`config.mk`:
```
export PLATFORM = ihp-sg13g2
export DESIGN_NAME = uart_cmd_parser
export DESIGN_NICKNAME = d
export VERILOG_FILES = /design/src/rtl/lotr_pkg.sv /design/src/rtl/uart_cmd_parser.sv
export SDC_FILE = /design/constraint.sdc
export NUM_CORES = 1
export LEC_CHECK = 0
export ABC_AREA = 0
export BUFFER_PORTS_ARGS = -buffer_cell sg13g2_buf_2
export CORE_ASPECT_RATIO = 0.8
export CORE_MARGIN = 22
export CORE_UTILIZATION = 55
export CTS_BUF_LIST = sg13g2_buf_2 sg13g2_buf_4 sg13g2_buf_8
export CTS_CLUSTER_SIZE = 7
export DETAILED_ROUTE_END_ITERATION = 8
export GPL_TIMING_DRIVEN = 0
export PLACE_DENSITY = 0.77
export SLEW_MARGIN = 20
export SYNTH_ARGS = -nofsm -noshare
export SYNTH_HDL_FRONTEND = slang
export SYNTH_SLANG_ARGS = --single-unit
```
`constraint.sdc`:
```
create_clock -name clk -period 1.8 [get_ports clk]
set_input_delay 0.27 -clock clk [delete_from_list [all_inputs] [get_ports clk]]
set_output_delay 0.27 -clock clk [all_outputs]
set_load 0.02 [all_outputs]
```
`src/rtl/lotr_pkg.sv`:
```
// Shared types for the LOTR tile: C2F opcodes and the UART command parser
// encodings.
package lotr_pkg;

  typedef enum logic [1:0] {
    WR     = 2'd0,
    RD     = 2'd1,
    RD_RSP = 2'd2
  } t_opcode;

  localparam logic [7:0] UART_CMD_WR = 8'h57;
  localparam logic [7:0] UART_CMD_RD = 8'h52;

  typedef enum logic [2:0] {
    CMD_IDLE     = 3'd0,
    CMD_ADDR     = 3'd1,
    CMD_DATA     = 3'd2,
    CMD_ISSUE    = 3'd3,
    CMD_WAIT_RSP = 3'd4,
    CMD_SEND     = 3'd5
  } t_uart_cmd_state;

  // Byte idx of a word, counted from the most-significant end
  function automatic logic [7:0] byte_of(input logic [31:0] w, input logic [1:0] idx);
    logic [7:0] b;
    case (idx)
      2'd0:    b = w[31:24];
      2'd1:    b = w[23:16];
      2'd2:    b = w[15:8];
      default: b = w[7:0];
    endcase
    return b;
  endfunction

endpackage

```
`src/rtl/uart_cmd_parser.sv`:
```
// Turns host byte streams ('W'+addr+data, 'R'+addr) into single C2F requests
// and returns read data to the host as four bytes, MSB first.
module uart_cmd_parser
  import lotr_pkg::*;
#(
  parameter logic [1:0]  THREAD_ID    = 2'd0,
  parameter int unsigned BYTE_TIMEOUT = 20000
) (
  input  logic        clk,
  input  logic        rstn,
  input  logic        rx_byte_valid,
  input  logic [7:0]  rx_byte,
  output logic        tx_byte_valid,
  output logic [7:0]  tx_byte,
  input  logic        tx_ready,
  output logic        C2F_ReqValidQ500H,
  output t_opcode     C2F_ReqOpcodeQ500H,
  output logic [1:0]  C2F_ReqThreadIDQ500H,
  output logic [31:0] C2F_ReqAddressQ500H,
  output logic [31:0] C2F_ReqDataQ500H,
  input  logic        C2F_RspStall,
  input  logic        C2F_RspValidQ502H,
  input  t_opcode     C2F_RspOpcodeQ502H,
  input  logic [1:0]  C2F_RspThreadIDQ502H,
  input  logic [31:0] C2F_RspDataQ502H,
  output logic        busy,
  output logic        cmd_err
);

  localparam int unsigned TMO_W = $clog2(BYTE_TIMEOUT + 1);

  t_uart_cmd_state state_q, state_d;
  t_opcode         op_q, op_d;
  logic [1:0]      cnt_q, cnt_d;
  logic [31:0]     addr_q, addr_d;
  logic [31:0]     data_q, data_d;
  logic [TMO_W-1:0] tmo_q, tmo_d;
  logic            err_q, err_d;
  logic            busy_q, busy_d;
  logic            req_valid_q, req_valid_d;
  t_opcode         req_op_q, req_op_d;
  logic [31:0]     req_addr_q, req_addr_d;
  logic [31:0]     req_data_q, req_data_d;
  logic            tx_valid_q, tx_valid_d;
  logic [7:0]      tx_byte_q, tx_byte_d;

  logic [31:0] addr_shift_c;
  logic [31:0] data_shift_c;
  logic        rsp_match_c;
  logic        tmo_hit_c;

  assign addr_shift_c = {addr_q[23:0], rx_byte};
  assign data_shift_c = {data_q[23:0], rx_byte};
  assign rsp_match_c  = C2F_RspValidQ502H && (C2F_RspOpcodeQ502H == RD_RSP) &&
                        (C2F_RspThreadIDQ502H == THREAD_ID);
  assign tmo_hit_c    = (tmo_q == TMO_W'(BYTE_TIMEOUT));

  always_ff @(posedge clk or negedge rstn) begin
    if (!rstn) begin
      state_q     <= CMD_IDLE;
      op_q        <= WR;
      cnt_q       <= 2'd0;
      addr_q      <= 32'd0;
      data_q      <= 32'd0;
      tmo_q       <= '0;
      err_q       <= 1'b0;
      busy_q      <= 1'b0;
      req_valid_q <= 1'b0;
      req_op_q    <= WR;
      req_addr_q  <= 32'd0;
      req_data_q  <= 32'd0;
      tx_valid_q  <= 1'b0;
      tx_byte_q   <= 8'd0;
    end else begin
      state_q     <= state_d;
      op_q        <= op_d;
      cnt_q       <= cnt_d;
      addr_q      <= addr_d;
      data_q      <= data_d;
      tmo_q       <= tmo_d;
      err_q       <= err_d;
      busy_q      <= busy_d;
      req_valid_q <= req_valid_d;
      req_op_q    <= req_op_d;
      req_addr_q  <= req_addr_d;
      req_data_q  <= req_data_d;
      tx_valid_q  <= tx_valid_d;
      tx_byte_q   <= tx_byte_d;
    end
  end

  always_comb begin
    state_d     = state_q;
    op_d        = op_q;
    cnt_d       = cnt_q;
    addr_d      = addr_q;
    data_d      = data_q;
    tmo_d       = tmo_q;
    err_d       = err_q;
    req_valid_d = req_valid_q;
    req_op_d    = req_op_q;
    req_addr_d  = req_addr_q;
    req_data_d  = req_data_q;
    tx_valid_d  = tx_valid_q;
    tx_byte_d   = tx_byte_q;

    case (state_q)
      CMD_IDLE: begin
        if (rx_byte_valid) begin
          if (rx_byte == UART_CMD_WR) begin
            op_d    = WR;
            cnt_d   = 2'd0;
            tmo_d   = '0;
            state_d = CMD_ADDR;
          end else if (rx_byte == UART_CMD_RD) begin
            op_d    = RD;
            cnt_d   = 2'd0;
            tmo_d   = '0;
            state_d = CMD_ADDR;
          end else begin
            err_d = 1'b1;
          end
        end
      end

      CMD_ADDR: begin
        // An arriving byte takes priority over an expiring timeout
        if (rx_byte_valid) begin
          addr_d = addr_shift_c;
          tmo_d  = '0;
          cnt_d  = 2'(cnt_q + 2'd1);
          if (cnt_q == 2'd3) begin
            if (op_q == WR) begin
              state_d = CMD_DATA;
            end else begin
              state_d     = CMD_ISSUE;
              req_valid_d = 1'b1;
              req_op_d    = RD;
              req_addr_d  = addr_shift_c;
              req_data_d  = 32'd0;
            end
          end
        end else if (tmo_hit_c) begin
          state_d = CMD_IDLE;
          err_d   = 1'b1;
          tmo_d   = '0;
        end else begin
          tmo_d = tmo_q + TMO_W'(1);
        end
      end

      CMD_DATA: begin
        if (rx_byte_valid) begin
          data_d = data_shift_c;
          tmo_d  = '0;
          cnt_d  = 2'(cnt_q + 2'd1);
          if (cnt_q == 2'd3) begin
            state_d     = CMD_ISSUE;
            req_valid_d = 1'b1;
            req_op_d    = WR;
            req_addr_d  = addr_q;
            req_data_d  = data_shift_c;
          end
        end else if (tmo_hit_c) begin
          state_d = CMD_IDLE;
          err_d   = 1'b1;
          tmo_d   = '0;
        end else begin
          tmo_d = tmo_q + TMO_W'(1);
        end
      end

      CMD_ISSUE: begin
        if (!C2F_RspStall) begin
          req_valid_d = 1'b0;
          state_d     = (op_q == WR) ? CMD_IDLE : CMD_WAIT_RSP;
        end
      end

      CMD_WAIT_RSP: begin
        if (rsp_match_c) begin
          data_d     = C2F_RspDataQ502H;
          tx_valid_d = 1'b1;
          tx_byte_d  = C2F_RspDataQ502H[31:24];
          cnt_d      = 2'd0;
          state_d    = CMD_SEND;
        end
      end

      CMD_SEND: begin
        if (tx_valid_q && tx_ready) begin
          if (cnt_q == 2'd3) begin
            tx_valid_d = 1'b0;
            state_d    = CMD_IDLE;
          end else begin
            cnt_d     = 2'(cnt_q + 2'd1);
            tx_byte_d = byte_of(data_q, 2'(cnt_q + 2'd1));
          end
        end
      end

      default: state_d = CMD_IDLE;
    endcase

    // Host bytes cannot be buffered while a command is in flight
    if (rx_byte_valid && (state_q == CMD_ISSUE || state_q == CMD_WAIT_RSP ||
                          state_q == CMD_SEND)) begin
      err_d = 1'b1;
    end

    busy_d = (state_d != CMD_IDLE);
  end

  assign C2F_ReqValidQ500H    = req_valid_q;
  assign C2F_ReqOpcodeQ500H   = req_op_q;
  assign C2F_ReqThreadIDQ500H = THREAD_ID;
  assign C2F_ReqAddressQ500H  = req_addr_q;
  assign C2F_ReqDataQ500H     = req_data_q;
  assign tx_byte_valid        = tx_valid_q;
  assign tx_byte              = tx_byte_q;
  assign busy                 = busy_q;
  assign cmd_err              = err_q;

endmodule

```
==> summary.txt, run 1 <==
Finish
  – Area grow syn2layout: 19.5%
  – Final Instance Area: 0.0173 mm2
  – Layout cell share with drive strength beyond 1: 0.264
  – Antenna Cells: 0
  – Multi-input logic area: 0.00549 mm2
  – Final #Nets: 1016
  – Non-Filler Instances: 965
  – Sequential cell area: 0.00789 mm2
  – Fillcell total: 1202

Pwr
  – Pint: 9.74 mW
  – Pwr Density: 741 mW/mm2
  – Clock group share of total power: 0.240
  – Overall power: 12.8 mW
  – Sequential Power Share: 0.532
  – Switching share of power: 0.241
  – Net Switching: 3.09 mW
  – Combinational power share: 0.228
  – Maximum vdd drop: 8.04 mV
  – P_leak: 676 nW

Clock network
  – Clk Latency, worst-skew pair: 310 ps
  – # clock sinks: 161
  – Clock slew at reported path FFs: 30 ps
  – CTS max path bufs: 3
  – CTS HTree Levels: 5
  – CTS tree: done
  – Total CTS buffers: 49
  – Root Driver: buf_8

Placement
  – Placed cells: 913
  – RD Place Congestion: 0.554
  – Area post-placement: 0.0161 mm2
  – PortBufs: 124
  – HPWL Detailed: 25400 um

Global route
  – Aggregate global-route resource usage: 0.103
  – Largest net degree at the start of global routing: 17
  – Global-route wire length before repair: 49700 um
  – Gr ovfl total: 0
  – Vias in the first global route: 6497
  – Initial antenna violation count: 0

Timing
  – Pins Over Slew Limit: 0
  – Max-fanout violation count: 1
  – Final Hold Viols: 0
  – Fin Clk Skew: 9.31 ps
  – Fmax: 580 MHz
  – Final period utilization: 0.958
  – Final setup vio count: 0
  – Least-Margin Pin Slew: 342 ps
  – Slew headroom: 0.863
  – Tmin final: 1730 ps

Logic synthesis
  – Top post-synthesis cells by count: 161 x dfrbpq_1, 111 x mux2_1, 68 x o21ai_1, 57 x nand2_1
  – Most numerous cell in the Yosys netlist: dfrbpq_1
  – Synth warn: 1
  – Netlist Area Pre-Place: 0.0145 mm2
  – Area share of the largest cell type after synthesis: 0.544
  – Proportion of synthesized area in mux cells: 0.157
  – Seq cells post-synth: 161
  – Cell variety after synth: 40
  – Synth top area cells: dfrbpq_1 54%, mux2_1 14%, o21ai_1 4.3%, a22oi_1 2.9%, a21oi_1 2.9%
  – XOR/XNOR Fraction of Synth Area: 0.00300
  – Post-synthesis compound-gate area fraction: 0.108
  – Post-synthesis cell count: 722
  – Top FF cell, synth: dfrbpq_1
  – Syn_area_per_cell: 20.1 um2
  – Synth area leader: dfrbpq_1
  – Largest family of logic cells by synthesized area: multiplexers
  – Seq/Total Area, Yosys: 0.544
  – Simple-Gate Fraction of Synth Area: 0.110

Flow run
  – Max-cap viol count: 0

Critical path
  – CP endpoint: data_q[25]$_DFFE_PN0P_
  – Worst r2r dst: data_q[25]$_DFFE_PN0P_
  – Startpoint Class: flip-flop
  – Worst Path Required: 1980 ps
  – R2R Setup Slk: 70 ps
  – Reg2Reg Depth: 12
  – Worst setup EP type: flip-flop
  – Source of the critical timing path: state_q[1]$_DFF_PN0_
  – Arrival @ worst endpoint: 1910 ps
  – Worst reg2reg path startpoint: state_q[1]$_DFF_PN0_
  – Critical path peak fanout: 8
  – Critical path class: flip-flop to flip-flop

Drt
  – Via/cell ratio: 6.63
  – DR iter-0 viols: 351
  – 1st-pass router iterations: 4
  – DR WL/cell: 34.8 um
  – Remaining antenna violation count: 0
  – Total routed wirelength: 33600 um
  – DRC: 0
  – Vias after detailed routing: 6396

Floorplan
  – IO Pins: 130
  – Num rows: 38
  – Core area: 0.0260 mm2
  – Die Width: 226 um
  – Tap cell count: 0
  – Die height: 189 um
  – Starting Density: 0.558
  – Die ar.: 0.0427 mm2

Hold path
  – Hold/Removal Path Class: primary input to flip-flop
  – Hold depth: 3

Outcome
  – Failing checks: fanout limit
  – Status: finished with violations
[worst max-delay path, stage by stage (launching register included)]
cell and delay [ps]:
dfrbpq_1 200, buf_16 80, buf_2 120, nor2b_2 90, and2_1 130, buf_8 80
buf_2 140, nand2_2 90, o21ai_1 80, buf_8 140, buf_16 80, buf_2 160
mux2_1 210
[cell usage in the layout, fill, tap and decap left out, drive strengths merged, types with 3 or more instances in the layout]
cell / netlist / layout
a21o: 5 / 5
a21oi: 47 / 47
a22oi: 39 / 39
and2: 33 / 33
and4: 3 / 3
buf: 59 / 299
dfrbpq: 161 / 161
inv: 46 / 47
mux2: 111 / 111
mux4: 7 / 7
nand2: 60 / 60
nand2b: 11 / 11
nand3: 14 / 14
nand3b: 4 / 4
nand4: 3 / 3
nor2: 16 / 16
nor2b: 9 / 9
nor3: 3 / 3
nor4: 8 / 8
o21ai: 68 / 68
or2: 4 / 4
tielo: 1 / 3
[final cells by class]
type / count / share of cell area
multi-input combinational: 455 / 0.317
clock inverter: 1 / 0.000314
timing repair buffer: 191 / 0.0948
clock buffer: 49 / 0.0667
sequential: 161 / 0.455
tie: 3 / 0.00126
inverter: 46 / 0.0145
buffer: 59 / 0.0498
[flip-flops by register name, indices dropped and copies added, names as in the netlist]
name                 count
tmo_q                   15
tx_byte_valid            1
cnt_q                    2
busy                     1
cmd_err                  1
addr_q                  32
C2F_ReqDataQ500H        32
C2F_ReqValidQ500H        1
op_q                     1
data_q                  31
state_q                  3
tx_byte                  8
C2F_ReqOpcodeQ500H       1
C2F_ReqAddressQ500H     32
[worst min path at each step]
stage	from	end	slack (ps)
final	rx_byte[1]	C2F_ReqDataQ500H[1]$_DFFE_PN0P_	200
after global routing	rx_byte[1]	C2F_ReqDataQ500H[1]$_DFFE_PN0P_	190
after CTS	rx_byte[1]	C2F_ReqDataQ500H[1]$_DFFE_PN0P_	180
after detailed placement	C2F_ReqAddressQ500H[1]$_DFFE_PN0P_	C2F_ReqAddressQ500H[1]$_DFFE_PN0P_	280
after global placement	C2F_ReqAddressQ500H[6]$_DFFE_PN0P_	C2F_ReqAddressQ500H[6]$_DFFE_PN0P_	270
after floorplan	tmo_q[6]$_DFFE_PN0P_	tmo_q[6]$_DFFE_PN0P_	280
[what timing repair did]
action | in CTS | in global routing
endpoints found under the setup margin | 60 | 61
hold buffers | 0 | 0
setup buffers | 0 | 2
gates resized for setup | 7 | 9
pin swaps | 0 | 0
[layer usage]
| metal | part of all wire | routed length, um | vias to the layer above | global-route usage |
|---|---|---|---|---|
| Metal1 | - | - | 3132 | - |
| Metal4 | 0.036 | 1200 | 4 | 0.00290 |
| Metal2 | 0.52 | 17300 | 3062 | 0.256 |
| Metal5 | 0.0012 | 40 | - | 0 |
| Metal3 | 0.45 | 15000 | 198 | 0.165 |
[cell families after synthesis]
kind of cell    after synthesis
buf+inv                     105
xor+xnor                      3
mux                         118
other cells                   1
simple gates                173
compound gates              161
flops                       161
[power by group through the flow]
stage | combinational, mW | sequential [mW] | clock, mW
after floorplan | 1.74 | 6.87 | 0
after global placement | 2.68 | 6.82 | 0
after detailed placement | 2.86 | 6.84 | 0
after CTS | 2.90 | 6.81 | 3.09
after global routing | 3.13 | 6.89 | 3.24
final | 2.92 | 6.83 | 3.09
[stage by stage]
| step | setup slack [ps] | hold slack (ps) | TNS (ps) | util |
|---|---|---|---|---|
| after global placement | -613 | 274 | -90440 | 0.601 |
| after global routing | -0.372 | 191 | -0.372 | 0.666 |
| after floorplan | 647 | 282 | 0 | - |
| after detailed placement | -186 | 277 | -5000 | 0.620 |
| after CTS | -2.92 | 183 | -2.92 | 0.665 |
| final | 74.8 | 201 | 0 | 0.666 |
No activity file was read; power rests on OpenSTA's default activity.
==> run 2: changes to the inputs <==
--- a/config.mk
+++ b/config.mk
@@ -5,7 +5,7 @@
 export SDC_FILE = /design/constraint.sdc
 export NUM_CORES = 1
 export LEC_CHECK = 0
-export ABC_AREA = 0
+export ABC_AREA = 1
 export BUFFER_PORTS_ARGS = -buffer_cell sg13g2_buf_2
 export CORE_ASPECT_RATIO = 0.8
 export CORE_MARGIN = 22
@@ -14,7 +14,7 @@
 export CTS_CLUSTER_SIZE = 7
 export DETAILED_ROUTE_END_ITERATION = 8
 export GPL_TIMING_DRIVEN = 0
-export PLACE_DENSITY = 0.77
+export PLACE_DENSITY = 0.78
 export SLEW_MARGIN = 20
 export SYNTH_ARGS = -nofsm -noshare
 export SYNTH_HDL_FRONTEND = slang
==> summary.txt, run 2 <==
Pwr
  – Combinational power share: 0.024
  – Net Switching: 1.22 mW
  – Pwr Density: 477 mW/mm2
  – Clock group share of total power: 0.386
  – Sequential Power Share: 0.590
  – P_leak: 601 nW
  – Switching share of power: 0.153
  – Maximum vdd drop: 5.72 mV
  – Pint: 6.75 mW
  – Overall power: 7.97 mW

Logic synthesis
  – Post-synthesis cell count: 895
  – Synth top area cells: dfrbpq_1 57%, o21ai_1 14%, nand2_1 11%, inv_1 4.4%, buf_1 2.1%
  – Seq cells post-synth: 161
  – Synth area leader: dfrbpq_1
  – Top FF cell, synth: dfrbpq_1
  – Most numerous cell in the Yosys netlist: o21ai_1
  – Cell variety after synth: 25
  – Top post-synthesis cells by count: 219 x o21ai_1, 211 x nand2_1, 161 x dfrbpq_1, 110 x inv_1
  – Seq/Total Area, Yosys: 0.574
  – Netlist Area Pre-Place: 0.0137 mm2
  – Area share of the largest cell type after synthesis: 0.574
  – Synth warn: 1
  – Syn_area_per_cell: 15.3 um2

Floorplan
  – Core area: 0.0246 mm2
  – Die ar.: 0.0409 mm2
  – Tap cell count: 0
  – Die height: 185 um
  – Starting Density: 0.557
  – Die Width: 221 um
  – Num rows: 37
  – IO Pins: 130

Timing
  – Final setup vio count: 0
  – Least-Margin Pin Slew: 427 ps
  – Final setup TNS: 0 ps
  – Fin Clk Skew: 5.87 ps
  – Fmax: 586 MHz
  – Final period utilization: 0.947
  – Tmin final: 1710 ps
  – Pins Over Slew Limit: 0
  – Max-fanout violation count: 1
  – Slew headroom: 0.830
  – Final Hold Viols: 0
  – Fin worst setup slack: 94.5 ps

Critical path
  – Critical path class: flip-flop to flip-flop
  – Worst r2r dst: data_q[13]$_DFFE_PN0P_
  – Source of the critical timing path: state_q[1]$_DFF_PN0_
  – Worst reg2reg path startpoint: state_q[1]$_DFF_PN0_
  – CP endpoint: data_q[13]$_DFFE_PN0P_
  – R2R Setup Slk: 90 ps
  – Reg2Reg Depth: 11
  – Critical path peak fanout: 8
  – Worst Path Required: 1960 ps
  – Startpoint Class: flip-flop
  – Arrival @ worst endpoint: 1870 ps
  – Worst setup EP type: flip-flop

Drt
  – Via/cell ratio: 6.14
  – 1st-pass router iterations: 5
  – DR WL/cell: 28.8 um
  – Total routed wirelength: 33200 um
  – DRC: 0
  – Vias after detailed routing: 7064
  – DR iter-0 viols: 382
  – Remaining antenna violation count: 0

Clock network
  – CTS tree: done
  – # clock sinks: 161
  – Clk Latency, worst-skew pair: 300 ps
  – CTS HTree Levels: 5
  – Clock slew at reported path FFs: 30 ps
  – Total CTS buffers: 49
  – CTS max path bufs: 3
  – Root Driver: buf_8
  – Hold_buf cts: 0

Global route
  – Metal4 Usage GRT: 0.000110
  – Largest net degree at the start of global routing: 17
  – Most Used Layer, Global Route: Metal2
  – Aggregate global-route resource usage: 0.108
  – Global-route wire length before repair: 50300 um
  – Initial antenna violation count: 0
  – Metal3 Use GR: 0.187
  – Metal2 Track Usage GR: 0.252
  – Gr ovfl total: 0
  – Vias in the first global route: 7226

Finish
  – Most common cell after layout, fill and taps aside: o21ai_1
  – Area grow syn2layout: 21.5%
  – Antenna Cells: 0
  – Final #Nets: 1201
  – Final Util: 0.678
  – Layout cell share with drive strength beyond 1: 0.188
  – Most frequent cells in the layout: 219 x o21ai_1, 209 x nand2_1, 161 x dfrbpq_1, 144 x buf_2, 111 x inv_1
  – Final Instance Area: 0.0167 mm2

Outcome
  – Failing checks: fanout limit
  – Status: finished with violations

Flow run
  – Max-cap viol count: 0

Placement
  – HPWL Detailed: 26100 um
  – Pre-CTS setup slack: -196 ps
  – RD Place Congestion: 0.545
  – Area post-placement: 0.0154 mm2
  – PortBufs: 126

Hold path
  – Hold/Removal Path Class: primary input to flip-flop
  – Hold Startpoint: C2F_RspDataQ502H[9]
-- run 2: cell count changes after synthesis, moves of 6 or more --
cell and change:
a21oi_1 -20, a22oi_1 -21, and2_1 -30, buf_1 +31, buf_2 -13, buf_4 -16, buf_8 -6, inv_1 +64
mux2_1 -111, mux4_1 -7, nand2_1 +154, nor2_1 +24, nor3_1 +6, o21ai_1 +151
-- run 2: worst max-delay path, stage by stage, from the launching register on --
cell and delay (ps):
dfrbpq_1 220, nor2_1 120, inv_1 120, nor2_1 170, buf_1 180, buf_2 170, buf_1 150, buf_2 170
nand2_1 80, o21ai_1 60, nand2_1 80, o21ai_1 40
-- run 2: cell families (layout without fill, tap and decap cells) --
| kind of cell | after synthesis | count (layout) | share of synthesized area |
|---|---|---|---|
| DFF | 161 | 161 | 0.574 |
| xor gates and xnor gates | 1 | 1 | 0.00106 |
| AOI/OAI and AO/OA | 263 | 263 | 0.176 |
| other | 1 | 3 | 0.000528 |
| buffers and inverters | 162 | 415 | 0.0743 |
| and+or+nand+nor | 307 | 307 | 0.174 |
-- run 2: final cells by class --
| cell class | count | area, um2 |
|---|---|---|
| Buffer | 51 | 414 |
| Timing Repair Buffer | 203 | 1730 |
| Sequential cell | 161 | 7890 |
| Inverter | 111 | 606 |
| Clock buffer | 49 | 1160 |
| Fill cell | 1208 | 7950 |
| Tie cell | 3 | 21.8 |
| Clock inverter | 1 | 5.44 |
| Multi-Input combinational cell | 571 | 4880 |
-- run 2: timing repair --
item / CTS / global route
endpoints found under the setup margin: 16 / 54
pin swaps: 0 / 1
gates resized for setup: 6 / 16
setup buffers: 0 / 1
-- run 2: through the flow --
step           cells  hold slack (ps)
4_1_cts         1149              208
6_report        1150              220
5_1_grt         1150              213
3_3_place_gp    1023              278
3_5_place_dp    1099              278
2_1_floorplan    897              270
-- run 2: power by group through the flow --
stage	Clock [mW]	Combinational, mW	Sequential, mW
global placement	0	0.172	4.75
CTS	3.07	0.193	4.70
global route	3.24	0.210	4.70
floorplan	0	0.0388	4.75
finish	3.07	0.193	4.70
detailed placement	0	0.192	4.73
-- run 2: metal layers --
metal / routed length [um] / part of all wire / up-vias
Metal5: 0 / 0 / -
Metal4: 963 / 0.029 / 0
Metal3: 16000 / 0.48 / 199
Metal2: 16200 / 0.49 / 3310
Metal1: - / - / 3555
-- run 2: worst min-delay path by stage --
stage | end | cells after the start
after floorplan | addr_q[31]$_DFFE_PN0P_ | 2
after global placement | C2F_ReqDataQ500H[5]$_DFFE_PN0P_ | 2
after detailed placement | cmd_err$_DFFE_PN0P_ | 2
after CTS | data_q[9]$_DFFE_PN0P_ | 5
after global routing | data_q[10]$_DFFE_PN0P_ | 5
final | data_q[9]$_DFFE_PN0P_ | 5
